$ cat src/rtl/alu_pkg.sv
// Shared opcode, FSM state encoding and default widths for the sequential ALU.
// Latency: n/a (declarations only).
// Backpressure: n/a.
package alu_pkg;

  localparam int DEFAULT_WIDTH   = 20;
  localparam int DEFAULT_SHAMT_W = 5;

  typedef enum logic [3:0] {
    OP_NOT  = 4'd0,
    OP_AND  = 4'd1,
    OP_OR   = 4'd2,
    OP_XOR  = 4'd3,
    OP_ADD  = 4'd4,
    OP_ADC  = 4'd5,
    OP_SUB  = 4'd6,
    OP_SBB  = 4'd7,
    OP_INC  = 4'd8,
    OP_DEC  = 4'd9,
    OP_SHL  = 4'd10,
    OP_SHR  = 4'd11,
    OP_ROL  = 4'd12,
    OP_ROR  = 4'd13,
    OP_CMP  = 4'd14,
    OP_CLRF = 4'd15
  } alu_op_e;

  typedef enum logic [1:0] {
    IDLE  = 2'd0,
    SHIFT = 2'd1,
    DONE  = 2'd2
  } alu_state_e;

  // Shift/rotate ops run one bit per cycle in the SHIFT state.
  function automatic logic is_shift(input logic [3:0] op);
    return (op == OP_SHL) || (op == OP_SHR) || (op == OP_ROL) || (op == OP_ROR);
  endfunction

endpackage

$ cat src/rtl/alu_step.sv
// Single-step combinational ALU datapath: logic, arithmetic and one-bit shift/rotate.
// Latency: combinational, zero cycles.
// Backpressure: none; the caller decides when the result is captured.
module alu_step
  import alu_pkg::*;
#(
  parameter int WIDTH = DEFAULT_WIDTH
) (
  input  logic [3:0]       op,
  input  logic             mode,
  input  logic [WIDTH-1:0] a,
  input  logic [WIDTH-1:0] b,
  input  logic             cin,
  output logic [WIDTH-1:0] res,
  output logic [WIDTH-1:0] flag_res,
  output logic             cout
);

  localparam int HW = WIDTH / 2;

  logic [WIDTH-1:0] mask, am, bm, op_b, rot_in;
  logic             op_c, a_msb;
  logic [WIDTH:0]   sum, diff;
  logic             sum_c, diff_b;

  // Operand masking to the active width and selection of the adder inputs.
  always_comb begin
    mask   = mode ? {WIDTH{1'b1}} : {{(WIDTH-HW){1'b0}}, {HW{1'b1}}};
    am     = a & mask;
    bm     = b & mask;
    a_msb  = mode ? a[WIDTH-1] : a[HW-1];
    rot_in = mode ? {am[0], {(WIDTH-1){1'b0}}} : (WIDTH'(am[0]) << (HW-1));
    op_b   = bm;
    op_c   = 1'b0;
    case (op)
      OP_ADC, OP_SBB: op_c = cin;
      OP_INC, OP_DEC: op_b = WIDTH'(1);
      default:        op_c = 1'b0;
    endcase
    // Carry/borrow is taken at bit AW, just above the active MSB.
    sum    = {1'b0, am} + {1'b0, op_b} + (WIDTH+1)'(op_c);
    diff   = {1'b0, am} - {1'b0, op_b} - (WIDTH+1)'(op_c);
    sum_c  = mode ? sum[WIDTH]  : sum[HW];
    diff_b = mode ? diff[WIDTH] : diff[HW];
  end

  // Result and carry selection per opcode; flag_res differs from res only for CMP.
  always_comb begin
    res  = '0;
    cout = 1'b0;
    case (op)
      OP_NOT:                 res = ~am & mask;
      OP_AND:                 res = am & bm;
      OP_OR:                  res = am | bm;
      OP_XOR:                 res = am ^ bm;
      OP_ADD, OP_ADC, OP_INC: begin res = sum[WIDTH-1:0] & mask;  cout = sum_c;  end
      OP_SUB, OP_SBB, OP_DEC: begin res = diff[WIDTH-1:0] & mask; cout = diff_b; end
      OP_SHL:                 begin res = (am << 1) & mask;                   cout = a_msb; end
      OP_SHR:                 begin res = am >> 1;                            cout = am[0]; end
      OP_ROL:                 begin res = ((am << 1) | WIDTH'(a_msb)) & mask; cout = a_msb; end
      OP_ROR:                 begin res = (am >> 1) | rot_in;                 cout = am[0]; end
      OP_CMP:                 begin res = am;                                 cout = diff_b; end
      default:                begin res = '0;                                 cout = 1'b0;  end
    endcase
    flag_res = (op == OP_CMP) ? (diff[WIDTH-1:0] & mask) : res;
  end

endmodule

$ cat src/rtl/seq_alu.sv
// Sequential ALU: one request at a time, shifts/rotates iterate one bit per cycle.
// Latency: 1 cycle for non-shift ops, k+1 cycles for a shift/rotate by k>0.
// Backpressure: in_ready only in IDLE; result and flags hold in DONE until out_ready.
module seq_alu
  import alu_pkg::*;
#(
  parameter int WIDTH   = DEFAULT_WIDTH,
  parameter int SHAMT_W = DEFAULT_SHAMT_W
) (
  input  logic             clk,
  input  logic             rst,
  input  logic             in_valid,
  output logic             in_ready,
  input  logic [3:0]       op,
  input  logic             mode,
  input  logic [WIDTH-1:0] a,
  input  logic [WIDTH-1:0] b,
  output logic             out_valid,
  input  logic             out_ready,
  output logic [WIDTH-1:0] result,
  output logic             flag_zero,
  output logic             flag_sign,
  output logic             flag_carry
);

  localparam int HW = WIDTH / 2;

  alu_state_e         state_q, state_d;
  logic [WIDTH-1:0]   result_q, result_d;
  logic               zero_q, zero_d, sign_q, sign_d, carry_q, carry_d;
  logic [3:0]         op_q, op_d;
  logic               mode_q, mode_d;
  logic [SHAMT_W-1:0] cnt_q, cnt_d, k;

  logic [3:0]         st_op;
  logic               st_mode, st_cin;
  logic [WIDTH-1:0]   st_a, st_b, st_res, st_fres;
  logic               st_cout;

  function automatic logic [WIDTH-1:0] mask_aw(input logic [WIDTH-1:0] v, input logic md);
    return md ? v : (v & {{(WIDTH-HW){1'b0}}, {HW{1'b1}}});
  endfunction

  function automatic logic msb_aw(input logic [WIDTH-1:0] v, input logic md);
    return md ? v[WIDTH-1] : v[HW-1];
  endfunction

  assign k = b[SHAMT_W-1:0];

  // Datapath operands: the live request in IDLE, the working value while shifting.
  always_comb begin
    if (state_q == SHIFT) begin
      st_op = op_q;  st_mode = mode_q; st_a = result_q; st_b = '0; st_cin = 1'b0;
    end else begin
      st_op = op;    st_mode = mode;   st_a = a;        st_b = b;  st_cin = carry_q;
    end
  end

  alu_step #(.WIDTH(WIDTH)) u_step (
    .op       (st_op),
    .mode     (st_mode),
    .a        (st_a),
    .b        (st_b),
    .cin      (st_cin),
    .res      (st_res),
    .flag_res (st_fres),
    .cout     (st_cout)
  );

  // Next-state, working value and flag update logic.
  always_comb begin
    state_d  = state_q;
    result_d = result_q;
    zero_d   = zero_q;
    sign_d   = sign_q;
    carry_d  = carry_q;
    op_d     = op_q;
    mode_d   = mode_q;
    cnt_d    = cnt_q;
    case (state_q)
      IDLE: begin
        if (in_valid) begin
          op_d   = op;
          mode_d = mode;
          if (is_shift(op) && (k != '0)) begin
            state_d  = SHIFT;
            result_d = mask_aw(a, mode);
            cnt_d    = k;
          end else begin
            state_d = DONE;
            if (is_shift(op)) begin
              // Zero-count shift: nothing moves, so no bit is shifted out.
              result_d = mask_aw(a, mode);
              zero_d   = (mask_aw(a, mode) == '0);
              sign_d   = msb_aw(a, mode);
              carry_d  = 1'b0;
            end else if (op == OP_CLRF) begin
              result_d = '0;
              zero_d   = 1'b0;
              sign_d   = 1'b0;
              carry_d  = 1'b0;
            end else begin
              result_d = st_res;
              zero_d   = (st_fres == '0);
              sign_d   = msb_aw(st_fres, mode);
              carry_d  = st_cout;
            end
          end
        end
      end
      SHIFT: begin
        result_d = st_res;
        cnt_d    = cnt_q - SHAMT_W'(1);
        if (cnt_q == SHAMT_W'(1)) begin
          state_d = DONE;
          zero_d  = (st_res == '0);
          sign_d  = msb_aw(st_res, mode_q);
          carry_d = st_cout;
        end
      end
      DONE: begin
        if (out_ready) state_d = IDLE;
      end
      default: state_d = IDLE;
    endcase
  end

  // State registers; reset discards any in-flight operation immediately.
  always_ff @(posedge clk or posedge rst) begin
    if (rst) begin
      state_q  <= IDLE;
      result_q <= '0;
      zero_q   <= 1'b0;
      sign_q   <= 1'b0;
      carry_q  <= 1'b0;
      op_q     <= 4'd0;
      mode_q   <= 1'b0;
      cnt_q    <= '0;
    end else begin
      state_q  <= state_d;
      result_q <= result_d;
      zero_q   <= zero_d;
      sign_q   <= sign_d;
      carry_q  <= carry_d;
      op_q     <= op_d;
      mode_q   <= mode_d;
      cnt_q    <= cnt_d;
    end
  end

  assign in_ready   = (state_q == IDLE);
  assign out_valid  = (state_q == DONE);
  assign result     = result_q;
  assign flag_zero  = zero_q;
  assign flag_sign  = sign_q;
  assign flag_carry = carry_q;

endmodule

$ cat config.mk
export PLATFORM = asap7
export DESIGN_NAME = seq_alu
export DESIGN_NICKNAME = d
export VERILOG_FILES = /design/src/rtl/alu_pkg.sv /design/src/rtl/alu_step.sv /design/src/rtl/seq_alu.sv
export SDC_FILE = /design/constraint.sdc
export NUM_CORES = 1
export LEC_CHECK = 0
export ABC_AREA = 0
export ABC_CLOCK_PERIOD_IN_PS = 695
export BUFFER_PORTS_ARGS = -buffer_cell BUFx2_ASAP7_75t_R
export CORE_MARGIN = 1
export CORE_UTILIZATION = 40
export CORNER = BC
export CTS_BUF_LIST = BUFx4_ASAP7_75t_R
export CTS_CLUSTER_SIZE = 28
export DETAILED_ROUTE_END_ITERATION = 8
export PLACE_DENSITY = 0.65
export SLEW_MARGIN = 20
export SYNTH_ARGS = -nofsm -noshare
export SYNTH_HDL_FRONTEND = slang
export SYNTH_HIERARCHICAL = 1
export SYNTH_MINIMUM_KEEP_SIZE = 0
export SYNTH_SLANG_ARGS = --single-unit
$ cat constraint.sdc
# times in ps, capacitances in fF
create_clock -name clk -period 695 [get_ports clk]
set_input_delay 139 -clock clk [delete_from_list [all_inputs] [get_ports clk]]
set_output_delay 139 -clock clk [all_outputs]
set_load 2 [all_outputs]
Word level (Yosys, flattened, before mapping)
Cells that the tools add are included.
- register bits after elaboration: 35
- logic and storage cells: 126
- input port bits: 49
- output and inout bits: 25
- reductions and logical operators: 23
- equality and inequality tests: 27
- mux-type cells: 50
- $add $sub $neg: 5
- bitwise logic cells: 13
- operators with widths (kind ; count):
    $mux 20 ; 11
    $pmux 20 s11 ; 1
    $and 20x20->20 ; 8
    $logic_not 20->1 ; 3
    $eq 4x4->1 const B ; 12
    $pmux 20 s2 ; 1
    $mux 1 ; 24
    $add 20x20->21 ; 1
    $add 21x1->21 ; 1
    $sub 20x20->21 ; 1
    $sub 21x1->21 ; 1
    $not 20->20 ; 1
    $or 19x20->20 ; 1
    $or 20x1->20 ; 1
    $or 20x20->20 ; 1
    $xor 20x20->20 ; 1
    $eq 4x3->1 const B ; 4
    $mux 5 ; 2
    $pmux 5 s2 ; 1
    $eq 4x2->1 const B ; 2
    $mux 2 ; 4
    $reduce_or 2->1 ; 4
    $ne 2x1->1 const B ; 3
    $pmux 1 s2 ; 3
    20 further kinds ; 26

Longest topological paths before layout
Gate-level depths: netlist (run 1).
- depth after elaboration: 16
- mapped depth: 26
- gate-level depth less buffers: 24

Cells and area by module
Netlist (run 1), hierarchy kept.
- by module, submodules not included (module ; cells an instance ; instances ; seq. area each (um2) ; area an instance (um2)):
    alu_step ; 874 ; 1 ; 0.000 ; 90.236
    seq_alu ; 291 ; 1 ; 13.268 ; 36.829

Worst setup path before layout (run 1)
OpenSTA, ideal clock, no wires.
- path type: input port to flip-flop
- start: in op[3]
- end: reg zero_q (netlist: flag_zero)
- stages: 21
- data required time: 680.1 ps
- library setup time: 14.9 ps
- path slack: 54.2 ps
- path buffers: 2
- arrival: 625.9 ps
- cell sequence: AO21x1 -> BUFx2 -> AND2x2 -> BUFx2 -> NOR2x1 -> FAx1 -> FAx1 -> AO221x1 -> NAND2x1 -> AO21x1 -> AND3x1 -> OR4x1 -> AND4x1 -> OR5x1 -> OR4x1 -> AO22x2 -> OR4x1 -> OR5x1 -> OR4x1 -> OAI21x1 -> AO221x1
- longest elaborated chain between the ends: 15
- elaborated cells on any way between the ends: 49
- those cells by class: add/sub: 4; eq/ne: 20; mux: 11; bitwise: 2; reduce/logical: 12
- RTL lines (element ; RTL line ; text):
    start, declared ; seq_alu.sv:14 ; input logic [3:0] op,
    $mux 4 (*) ; seq_alu.sv:52 ; if (state_q == SHIFT) begin
    $eq 4x4->1 ; alu_step.sv:35, alu_step.sv:51 ;
    $reduce_or 2->1 ; alu_step.sv:35 ; case (op)
    $mux 20 ; alu_step.sv:35 ;
    $sub 20x20->21 or $add 20x20->21 (tied branches) ; alu_step.sv:42, alu_step.sv:41 ;
    $sub 21x1->21 or $add 21x1->21 (tied branches) ; alu_step.sv:42, alu_step.sv:41 ;
    $and 20x20->20 (on tied branches) ; alu_step.sv:57, alu_step.sv:65, alu_step.sv:56 ;
    $pmux 20 s11 ; alu_step.sv:51 ; case (op)
    $mux 20 (*) ; alu_step.sv:65 ; flag_res = (op == OP_CMP) ? (diff[WIDTH-1:0] & mask) : res;
    named net st_fres[18] ; seq_alu.sv:37 ; logic [WIDTH-1:0] st_a, st_b, st_res, st_fres;
    $logic_not 20->1 (*) ; seq_alu.sv:104 ; zero_d = (st_fres == '0);
    $mux 1 (*) ; seq_alu.sv:97 ; end else if (op == OP_CLRF) begin
    $mux 1 (*) ; seq_alu.sv:91 ; if (is_shift(op)) begin
    $mux 1 (*) ; seq_alu.sv:85 ; if (is_shift(op) && (k != '0)) begin
    $mux 1 (*) ; seq_alu.sv:82 ; if (in_valid) begin
    $pmux 1 s2 (*) ; seq_alu.sv:80 ; case (state_q)
    end signal, assigned ; seq_alu.sv:142 ; zero_q <= zero_d;
    end, declared ; seq_alu.sv:30 ; logic zero_q, zero_d, sign_q, sign_d, carry_q, carry_d;
Mark *: on every way through the listed nets, which the timed path passes. The rest lies on a longest branch. The select of a mux whose other input is x is not followed.
A chain may end at the register's enable or synchronous reset.

Worst setup path after layout (run 1)
- start: reg state_q[0]
- end: reg zero_q (netlist: flag_zero)
- elaborated cells on any way between the ends: 63
- those cells by class: add/sub: 4; eq/ne: 18; mux: 18; bitwise: 13; reduce/logical: 10
- RTL lines (element ; RTL line ; text):
    start, declared ; seq_alu.sv:28 ; alu_state_e state_q, state_d;
    start signal, assigned ; seq_alu.sv:140 ; state_q <= state_d;
    $eq 2x1->1 (*) ; seq_alu.sv:52 ;
    $mux 20 (*) ; seq_alu.sv:52 ;
    named net st_a[0] ; seq_alu.sv:37 ;
    $and 20x20->20 (*) ; alu_step.sv:29 ; am = a & mask;
    $sub 20x20->21 or $add 20x20->21 (tied branches) ; alu_step.sv:42, alu_step.sv:41 ;
    $sub 21x1->21 or $add 21x1->21 (tied branches) ; alu_step.sv:42, alu_step.sv:41 ;
    $and 20x20->20 (on tied branches) ; alu_step.sv:57, alu_step.sv:65, alu_step.sv:56 ;
    $pmux 20 s11 ; alu_step.sv:51 ;
    $mux 20 (*) ; alu_step.sv:65 ;
    named net st_fres[18] ; seq_alu.sv:37 ;
    $logic_not 20->1 (*) ; seq_alu.sv:104 ;
    $mux 1 (*) ; seq_alu.sv:97 ;
    $mux 1 (*) ; seq_alu.sv:91 ;
    $mux 1 (*) ; seq_alu.sv:85 ;
    $mux 1 (*) ; seq_alu.sv:82 ;
    $pmux 1 s2 (*) ; seq_alu.sv:80 ;
Marks and branches as above.

==> impl_results.md, run 1 <==
- Share of cells above drive strength 1: 0.371
- Cts bufs inserted: 5
- Hold EP: flag_sign$_DFFE_PP0P_
- Hold Crit Depth: 1
- Sequential-to-total area share from yosys stat: 0.104
- DRT M2 WL: 1.41 mm
- Final Max Tran Viols: 0
- Resize count post-CTS: 0
- RSZ-0062 raised after global routing: false
- MaxCap Viol Count: 0
- # rows: 65
- Setup Skew: 3.52 ps
- Core area: 312 um^2
- I/O pin count: 74
- FMAX: 1630 MHz
- I/O Buffers: 73
- Cell mode on critical path: OR4x1
- Avg WL per Cell: 2.85 um
- Drt first pass iters: 6
- Required @ worst endpoint: ~720 ps
- Yosys top cell by area: DFFASRHQNx1
- CP max FO: 50
- Cell Area, Synth: approximately 130 um^2
- Largest net degree at the start of global routing: 81
- Crit path kind: reg -> reg
- Clk root buf: BUFx4
- Final setup vio count: 0
- Number of nets with antenna violations after routing: 0
- Hold_buf cts: 0
- Area contributors post-synth: DFFASRHQNx1 10%, AO21x1 10%, AO221x1 7.2%
- Number of DRC violations after detailed-routing iteration 0: 439
- Post-synth top flop: DFFASRHQNx1
- Max_slew headroom: 0.321
- Worst R2R Setup Slack: 81 ps
- Buf+Inv Stages, Crit Path: 2
- Crit-path leading delay family: simple AND/OR/NAND/NOR gates
- WL final: 3.78 mm
- Data arrival, critical path: 643 ps
- Vias: 12,300
- Asr flop ratio synth: 1.00
- Mapped Cells: around 1,200
- Vias in the first global route: 10,400
- Worst hold slack: 40.6 ps
- Initial core utilization: 0.408
- Run status: finished clean
- Final Hold Vio Count: 0
- Shortest period the worst path allows: 614 ps
- CTS tree: done
- Pwr/cell area: 15,700 mW/mm^2
- Worst vdd ir: 3300 uV
- Total GRT Usage: 0.112
- Clock Sinks: 35
- Post-layout net count: about 1,200
- Most frequent cells in the layout: 150 x AO21x1, 97 x INVx1, 89 x AND2x2
- FILL cells: between 1,500 and 2,000
- CTS Buffer Depth: 2
- Number of diodes: 0
- Die width: 19.8 um
- Post CTS Setup Buffer Count: 0
- TNS Setup: 0 ps
- Die Span Y: about 20 um
- Avg Synthesized Cell Area: 0.109 um^2
- CP Cell Sequence: INVx3 > NAND2x1 > BUFx6f > AO21x1 > FAx1 > FAx1 > AO221x1 > NAND2x1 > AO21x1 > AND3x1 > OR4x1 > AND4x1 > OR5x1 > OR4x1 > AO22x2 > OR4x1 > OR5x1 > OR4x1 > OAI21x1 > AO221x1
- Most common cell after layout, fill and taps aside: AO21x1
- R2R Path Start: state_q[0]$_DFFE_PP0P_
- Top-area cell type share of the netlist area: 0.104
- P_leak: 82.9 nW
- Worst r2r path cells: 20
- Die area: roughly 400 um^2
- HPWL Detailed: 2.84 mm
- HP Class: reg -> reg
- Yosys synthesis warning count: 33
- Final worst-path cycle share: 0.883
- Worst-Margin Slew: 217 ps
- First-pass GRT wire length: 5.68 mm
- Clock-pin slew on the worst setup and hold paths: 20 ps
- CP max stage delay: 57 ps
- Netlist cell types: 51
- Final core utilization: 0.425
- P&R area growth vs syn: 4.29%
- M4 wire length: a little under 500 um
- H-tree Lvls: 2
- Total power: 2.08 mW
- CP Capture Type: flop
- RD Place Congestion: 0.643
- Crit path launch: state_q[0]$_DFFE_PP0P_
- Seq cells post-synth: 35
- Startpoint types: flop
- DR WL M3: 1.81 mm
- GRT overflow: 0
- Hold Path Origin: flag_sign$_DFFE_PP0P_
- Vias per cell: 9.25
- Critical R2R Capture: flag_zero$_DFFE_PP0P_
- Slowest CP cell: DFFASRHQNx1
- Drt drc: 0
- Worst-Skew Late Latency: 43 ps
## logic make-up (layout without fill, tap and decap cells)
| group | Yosys count | after routing | share of synthesized area |
|---|---|---|---|
| flops | 35 | 35 | 0.104 |
| compound gates | 456 | 456 | 0.419 |
| other cells | 1 | 35 | 0.000344 |
| xor+xnor | 57 | 57 | 0.0724 |
| simple gates | 401 | 401 | 0.292 |
| fa+ha+maj | 16 | 16 | 0.0182 |
| buf+inv | 199 | 198 | 0.0942 |
## per-layer routing
metal	GRT usage	share of wire
M2	0.276	0.37
M3	0.230	0.48
M4	0.0200	0.13
M5	0.0149	0.020
M6	0	0
M7	0	0
## synth_stat cells, types with 2 or more instances
cell type    number
AO21x1          151
INVx1            97
BUFx2            91
AND2x2           89
AND3x1           78
OA21x2           74
NAND2x1          71
AO221x1          63
XNOR2x2          41
OA211x2          40
DFFASRHQNx1      35
OR4x1            35
OR3x1            33
AO32x1           30
NOR2x1           25
OR2x2            25
OAI21x1          19
AOI21x1          16
AND4x1           14
OR5x1            14
MAJx2            13
AO211x2          12
XOR2x2           12
AO222x2           8
AO22x1            8
AND5x1            6
BUFx3             6
AO21x2            5
NAND3x1           5
OA31x2            5
AO33x2            4
AOI22x1           4
AO31x2            3
AOI211x1          3
BUFx6f            3
FAx1              3
OA33x2            3
XNOR2x1           3
AND2x4            2
AOI221x1          2
NOR3x1            2
OA22x2            2
OAI22x1           2
## report_power, final
part / switching [mW] / total [mW] / leakage, nW / internal [mW]
logic: 0.973 / 1.87 / 78.2 / 0.898
clock network: 0.0293 / 0.0489 / 0.544 / 0.0197
registers: 0.0213 / 0.155 / 4.13 / 0.134
total: 1.02 / 2.08 / 82.9 / 1.05
## flip-flops by register name (all words and copies together), names as in the netlist
signal      count
state_q         2
result         20
mode_q          1
flag_sign       1
flag_zero       1
op_q            4
cnt_q           5
flag_carry      1
## worst max path at each step
stage	end	cells after the start	slack, ps
after floorplan	flag_zero$_DFFE_PP0P_	21	54
after detailed placement	flag_zero$_DFFE_PP0P_	22	47
after CTS	flag_zero$_DFFE_PP0P_	20	88
after global routing	flag_zero$_DFFE_PP0P_	20	69
after global placement	flag_zero$_DFFE_PP0P_	22	49
final	flag_zero$_DFFE_PP0P_	20	81
## area by class of cell
class,count,area (um^2),share of cell area
clock inverter,3,0.233,0.00176
inverter,99,4.37,0.0330
timing repair buffer,91,7.01,0.0529
multi-input combinational,930,102,0.768
clock buffer,5,0.510,0.00385
sequential,35,13.3,0.100
tie,35,1.53,0.0116
tap,130,3.79,0.0286
## per-stage QoR
| step | instance area, um^2 | setup WS, ps | instances |
|---|---|---|---|
| 4_1_cts | 133 | 87.8 | 1328 |
| 2_1_floorplan | 129 | 54.2 | 1199 |
| 5_1_grt | 133 | 68.8 | 1328 |
| 6_report | 133 | 81.2 | 1328 |
| 3_5_place_dp | 132 | 46.5 | 1320 |
| 3_3_place_gp | 132 | 49.2 | 1320 |
(Power assumes the default switching activity.)
==> run 2, diff against run 1 <==
--- a/config.mk
+++ b/config.mk
@@ -18,6 +18,4 @@
 export SLEW_MARGIN = 20
 export SYNTH_ARGS = -nofsm -noshare
 export SYNTH_HDL_FRONTEND = slang
-export SYNTH_HIERARCHICAL = 1
-export SYNTH_MINIMUM_KEEP_SIZE = 0
 export SYNTH_SLANG_ARGS = --single-unit
==> impl_results.md, run 2 <==
- Yosys top cell by area: DFFASRHQNx1 (unchanged)
- Post-layout instance area: 139 um^2 (was 133 um^2)
- CTS Buffer Depth: 2 (unchanged)
- Hold Path Origin: flag_sign$_DFFE_PP0P_ (unchanged)
- Mapped Cells: 1,182 (was 1,165)
- Cell Area, Synth: 135 um^2 (was 127 um^2)
- # rows: 67 (was 65)
- Core area: 331 um^2 (was 312 um^2)
- MaxCap Viol Count: 0 (unchanged)
- Run status: finished clean (unchanged)
- Crit path kind: reg -> reg (unchanged)
- Final core utilization: 0.420 (was 0.425)
- Share of cells above drive strength 1: 0.373 (was 0.371)
- Sequential-to-total area share from yosys stat: 0.0986 (was 0.104)
- Drt first pass iters: 4 (was 6)
- Netlist cell types: 54 (was 51)
- CP Capture Type: flop (unchanged)
- Setup Skew: 2.46 ps (was 3.52 ps)
- Cell mode on critical path: OR4x1 (unchanged)
- Hold_buf cts: 0 (unchanged)
- R2R Path Start: state_q[0]$_DFFE_PP0P_ (unchanged)
- CP max stage delay: 60 ps (was 57 ps)
- Avg Synthesized Cell Area: 0.114 um^2 (was 0.109 um^2)
- H-tree Lvls: 2 (unchanged)
- Number of DRC violations after detailed-routing iteration 0: 461 (was 439)
- Post CTS Setup Buffer Count: 0 (unchanged)
- Vias in the first global route: 11,100 (was 10,400)
- First-pass GRT wire length: 6.42 mm (was 5.68 mm)
- Fin cells: 1,348 (was 1,328)
- Most frequent cells in the layout: 127 x AO21x1, 94 x OA21x2, 76 x AND2x2 (was 150 x AO21x1, 97 x INVx1, 89 x AND2x2)
- Clock Sinks: 35 (unchanged)
- Post-layout net count: 1,267 (was 1,249)
- Yosys synthesis warning count: 1 (was 33)
- Area contributors post-synth: DFFASRHQNx1 9.9%, AO21x1 8.3%, OA21x2 7.1% (was DFFASRHQNx1 10%, AO21x1 10%, AO221x1 7.2%)
- TNS Setup: 0 ps (unchanged)
- Vias per cell: 9.66 (was 9.25)
- Placed cell areas: 138 um^2 (was 132 um^2)
- Startpoint types: flop (unchanged)
- Top-area cell type share of the netlist area: 0.0986 (was 0.104)
- Pwr/cell area: 10,100 mW/mm^2 (was 15,700 mW/mm^2)
- Hold EP: flag_sign$_DFFE_PP0P_ (unchanged)
- Worst R2R Setup Slack: 106 ps (was 81 ps)
- Total power: 1.40 mW (was 2.08 mW)
- Hold Crit Depth: 1 (unchanged)
- Clock-pin slew on the worst setup and hold paths: 16 ps (was 20 ps)
- Cts bufs inserted: 5 (unchanged)
- Seq cells post-synth: 35 (unchanged)
- FMAX: 1700 MHz (was 1630 MHz)
- Number of diodes: 0 (unchanged)
- WL final: 4.41 mm (was 3.78 mm)
- Worst hold slack: 40.8 ps (was 40.6 ps)
- Die area: 414 um^2 (was 393 um^2)
- Most common cell in the netlist: AO21x1 (unchanged)
- Final Max Tran Viols: 0 (unchanged)
- Worst-Margin Slew: 205 ps (was 217 ps)
- Asr flop ratio synth: 1.00 (unchanged)
- Crit-path leading delay family: simple AND/OR/NAND/NOR gates (unchanged)
- FILL cells: 1,753 (was 1,682)
- Final Hold Vio Count: 0 (unchanged)
- Data arrival, critical path: 618 ps (was 643 ps)
- GRT overflow: 0 (unchanged)
- Die width: 20.3 um (was 19.8 um)
- Worst-Skew Late Latency: 43 ps (about the same)
- Initial core utilization: 0.406 (was 0.408)
- Clk root buf: BUFx4 (unchanged)
- HPWL Detailed: 3.32 mm (was 2.84 mm)
- Final worst-path cycle share: 0.847 (was 0.883)
- Cells after DPL: 1,342 (was 1,320)
- RD Place Congestion: 0.662 (was 0.643)
- Largest net degree at the start of global routing: 68 (was 81)
- Resize count post-CTS: 0 (unchanged)
- CP max FO: 57 (was 50)
- Total GRT Usage: 0.125 (was 0.112)
- Drt drc: 0 (unchanged)
- Worst vdd ir: 2170 uV (was 3300 uV)
- P&R area growth vs syn: 3.28% (was 4.29%)
- RSZ-0062 raised after global routing: false (unchanged)
- HP Class: reg -> reg (unchanged)
- CTS tree: done (unchanged)
- Largest register FFs: 20 (unchanged)
- Required @ worst endpoint: 725 ps (was 724 ps)
- I/O pin count: 74 (unchanged)
- Avg WL per Cell: 3.27 um (was 2.85 um)
- Most common cell after layout, fill and taps aside: AO21x1 (unchanged)
- Shortest period the worst path allows: 589 ps (was 614 ps)
- Die Span Y: 20.3 um (was 19.8 um)
- P_leak: 84.4 nW (was 82.9 nW)
- CP Cell Sequence: BUFx3 > OR4x1 > AO22x2 > BUFx3 > NAND2x1 > AND4x1 > AND5x1 > AO221x1 > MAJx2 > XNOR2x1 > AO21x1 > OR4x1 > OR4x1 > AO22x1 > AOI22x1 (was INVx3 > NAND2x1 > BUFx6f > AO21x1 > FAx1 > FAx1 > AO221x1 > NAND2x1 > AO21x1 > AND3x1 > OR4x1 > AND4x1 > OR5x1 > OR4x1 > AO22x2 > OR4x1 > OR5x1 > OR4x1 > OAI21x1 > AO221x1)
- Final worst slack: 106 ps (was 81.2 ps)
- Vias: 13,000 (was 12,300)
- I/O Buffers: 73 (unchanged)
- Place WS: 90.7 ps (was 46.5 ps)
- Max_slew headroom: 0.361 (was 0.321)
- Number of nets with antenna violations after routing: 0 (unchanged)
- Worst r2r path cells: 15 (was 20)
- Top cells by count, synth: 127 x AO21x1, 94 x OA21x2, 76 x AND2x2 (was 151 x AO21x1, 97 x INVx1, 91 x BUFx2)
- Critical R2R Capture: flag_zero$_DFFE_PP0P_ (unchanged)
- Slowest CP cell: NAND2x1 (was DFFASRHQNx1)
- Final setup vio count: 0 (unchanged)
- Buf+Inv Stages, Crit Path: 2 (unchanged)
- Post-synth top flop: DFFASRHQNx1 (unchanged)
## run 2: cell types whose count changed after synthesis, moves of 14 or more
| cell | previous run | this run |
|---|---|---|
| INVx1 | 97 | 75 |
| OA21x2 | 74 | 94 |
| OR3x1 | 33 | 47 |
| BUFx2 | 91 | 64 |
| OAI21x1 | 19 | 40 |
| AO21x1 | 151 | 127 |
| AND4x1 | 14 | 29 |
## run 2: worst register-to-register path: cells and delay by family (launching register included)
kind | cells | stage delay (ps)
buffers and inverters | 2 | 73
AOI/OAI and AO/OA | 5 | 113
xor gates and xnor gates | 1 | 11
and+or+nand+nor | 6 | 300
DFF | 1 | 51
adders and majority gates | 1 | 27
## run 2: area by class of cell
cell class | instances | area, um^2 | share of cell area
tap | 134 | 3.91 | 0.0281
inverter | 79 | 3.56 | 0.0256
timing repair buffer | 80 | 5.99 | 0.0431
clock buffer | 6 | 0.612 | 0.00441
sequential | 35 | 13.3 | 0.0955
tie | 35 | 1.53 | 0.0110
multi-input combinational | 979 | 110 | 0.792
## run 2: metal layers
metal	global-route usage	wire (um)	vias to the layer above
M1	-	-	4517
M2	0.277	1390	6975
M3	0.257	2140	1336
M4	0.0367	671	186
M5	0.0350	205	6
M6	0	10	0
M7	0	0	-
## run 2: worst max path at each step
stage                            from               endpoint  slack [ps]  cells after the start
5_1_grt        state_q[0]$_DFFE_PP0P_  flag_zero$_DFFE_PP0P_         114                     15
3_3_place_gp                    op[3]  flag_zero$_DFFE_PP0P_          96                     21
2_1_floorplan                   op[2]  flag_zero$_DFFE_PP0P_          74                     24
6_report       state_q[0]$_DFFE_PP0P_  flag_zero$_DFFE_PP0P_         106                     15
3_5_place_dp                    op[3]  flag_zero$_DFFE_PP0P_          91                     21
4_1_cts        state_q[0]$_DFFE_PP0P_  flag_zero$_DFFE_PP0P_         133                     21
## run 2: power breakdown
group / internal, mW / leakage, nW / switching (mW)
sequential: 0.135 / 4.15 / 0.0362
clock: 0.0207 / 0.457 / 0.0257
combinational: 0.533 / 79.8 / 0.646
total: 0.689 / 84.4 / 0.708
## run 2: logic make-up (layout without fill, tap and decap cells)
logic type,count (synthesis),after routing,synth area share
compound gates,504,504,0.453
xor+xnor,51,51,0.0612
fa+ha+maj,18,18,0.0192
buf+inv,167,165,0.0828
flops,35,35,0.0986
other cells,1,35,0.000325
simple gates,406,406,0.285
==> run 3, diff against run 2 <==
--- a/config.mk
+++ b/config.mk
@@ -6,7 +6,7 @@
 export NUM_CORES = 1
 export LEC_CHECK = 0
 export ABC_AREA = 0
-export ABC_CLOCK_PERIOD_IN_PS = 695
+export ABC_CLOCK_PERIOD_IN_PS = 600
 export BUFFER_PORTS_ARGS = -buffer_cell BUFx2_ASAP7_75t_R
 export CORE_MARGIN = 1
 export CORE_UTILIZATION = 40
==> constraint.sdc (replaced) <==
# times in ps, capacitances in fF
create_clock -name clk -period 600 [get_ports clk]
set_input_delay 120 -clock clk [delete_from_list [all_inputs] [get_ports clk]]
set_output_delay 120 -clock clk [all_outputs]
set_load 2 [all_outputs]
==> impl_results.md, run 3 (same netlist as run 2, synthesis figures left out) <==
- Run status: finished clean (unchanged)
- RD Place Congestion: 0.645 (was 0.662)
- Place WS: 24.1 ps (was 90.7 ps)
- Post-layout net count: 1,279 (was 1,267)
- Hold_buf cts: 0 (unchanged)
- Initial core utilization: 0.406 (unchanged)
- HPWL Detailed: 3.40 mm (was 3.32 mm)
- Sequential cell area: 13.3 um^2 (unchanged)
- Clock-pin slew on the worst setup and hold paths: 17 ps (was 16 ps)
- Largest net degree at the start of global routing: 58 (was 68)
- Die Span Y: 20.3 um (unchanged)
- FMAX: 1690 MHz (was 1700 MHz)
- Final core utilization: 0.423 (was 0.420)
- Max Used Layer: M7 (was M6)
- RSZ-0062 raised after global routing: false (unchanged)
- Pwr/cell area: 11,600 mW/mm^2 (was 10,100 mW/mm^2)
- Required @ worst endpoint: 630 ps (was 725 ps)
- First-pass GRT wire length: 6.38 mm (was 6.42 mm)
- Most common cell after layout, fill and taps aside: AO21x1 (unchanged)
- Post CTS Setup Buffer Count: 0 (unchanged)
- Final Max Tran Viols: 0 (unchanged)
- Die width: 20.3 um (unchanged)
- Avg WL per Cell: 3.24 um (was 3.27 um)
- Startpoint types: flop (unchanged)
- Setup Skew: 2.68 ps (was 2.46 ps)
- Multi-input combinational cell area: 110 um^2 (unchanged)
- CTS Buffer Depth: 2 (unchanged)
- CTS tree: done (unchanged)
- Drt first pass iters: 4 (unchanged)
- CP Capture Type: flop (unchanged)
- Vias in the first global route: 11,100 (about the same)
- Worst hold slack: 40.1 ps (was 40.8 ps)
- Final Hold Vio Count: 0 (unchanged)
- Clk root buf: BUFx4 (unchanged)
- DR WL M3: 2.12 mm (was 2.14 mm)
- Worst-Skew Late Latency: 44 ps (was 43 ps)
- Crit path kind: reg -> reg (unchanged)
- FILL cells: 1,724 (was 1,753)
- Number of diodes: 0 (unchanged)
- Vias: 13,000 (about the same)
- HP Class: reg -> reg (unchanged)
- Core area: 331 um^2 (unchanged)
- M4 wire length: 617 um (was 671 um)
- Max_slew headroom: 0.345 (was 0.361)
- Worst vdd ir: 3090 uV (was 2170 uV)
- P_leak: 85.6 nW (was 84.4 nW)
- Die area: 414 um^2 (unchanged)
- Clock Sinks: 35 (unchanged)
- Drt drc: 0 (unchanged)
- H-tree Lvls: 2 (unchanged)
- MaxCap Viol Count: 0 (unchanged)
- Total power: 1.63 mW (was 1.40 mW)
- WL final: 4.41 mm (about the same)
- I/O pin count: 74 (unchanged)
- Largest register FFs: 20 (unchanged)
- Final worst slack: 9.59 ps (was 106 ps)
- GRT overflow: 0 (unchanged)
- Vias per cell: 9.57 (was 9.66)
- Cts bufs inserted: 5 (unchanged)
- Most frequent cells in the layout: 127 x AO21x1, 94 x OA21x2, 76 x AND2x2 (unchanged)
- Resize count post-CTS: 0 (unchanged)
- Number of nets with antenna violations after routing: 0 (unchanged)
- DRT M2 WL: 1.46 mm (was 1.39 mm)
- # rows: 67 (unchanged)
- CP max FO: 57 (unchanged)
- Data arrival, critical path: 620 ps (was 618 ps)
- P&R area growth vs syn: 4.12% (was 3.28%)
- Share of cells above drive strength 1: 0.380 (was 0.373)
- I/O Buffers: 73 (unchanged)
- Final worst-path cycle share: 0.984 (was 0.847)
- Worst-Margin Slew: 210 ps (was 205 ps)
- TNS Setup: 0 ps (unchanged)
- Shortest period the worst path allows: 590 ps (was 589 ps)
- Final setup vio count: 0 (unchanged)
- Total GRT Usage: 0.124 (was 0.125)
- Number of DRC violations after detailed-routing iteration 0: 530 (was 461)
[run 3: critical path, stage by stage, from the launching register on]
cell,delay (ps)
DFFASRHQNx1,84
INVx4,33
AO21x1,39
AO22x2,27
BUFx3,28
NAND2x1,61
AND4x1,40
AND5x1,31
AO221x1,28
MAJx2,25
XNOR2x1,11
AO21x1,20
OR4x1,27
OR4x1,26
AO22x1,22
AOI22x1,11
[run 3: cell type report]
type                       count  area share
clock buffer                   5     0.00364
tie                           35      0.0109
timing repair buffer          92      0.0507
tap                          134      0.0279
inverter                      79      0.0254
multi-input combinational    979       0.786
clock inverter                 2    0.000832
sequential                    35      0.0947
[run 3: worst paths after layout]
check	cells past startpoint	to	slack [ps]	startpoint
max reg2reg	15	flag_zero$_DFFE_PP0P_	10	state_q[0]$_DFFE_PP0P_
min in group asynchronous	3	result[17]$_DFFE_PP0P_	95	rst
min reg2reg	1	flag_sign$_DFFE_PP0P_	40	flag_sign$_DFFE_PP0P_
max in group asynchronous	3	result[5]$_DFFE_PP0P_	471	rst
min	1	flag_sign$_DFFE_PP0P_	40	flag_sign$_DFFE_PP0P_
max	15	flag_zero$_DFFE_PP0P_	10	state_q[0]$_DFFE_PP0P_
[run 3: power by group]
| part | internal, mW | switching, mW | total [mW] |
|---|---|---|---|
| Clock | 0.0211 | 0.0315 | 0.0526 |
| Combinational | 0.625 | 0.748 | 1.37 |
| Sequential | 0.157 | 0.0466 | 0.203 |
[run 3: stage by stage]
stage,instance area (um^2),instances
global route,140,1361
CTS,140,1361
floorplan,136,1216
detailed placement,139,1354
global placement,139,1354
finish,140,1361
[run 3: metal layers]
layer / vias up / GRT usage
M5: 8 / 0.0322
M6: 2 / 0
M1: 4543 / -
M3: 1266 / 0.257
M2: 7026 / 0.281
M4: 179 / 0.0300
M7: - / 0
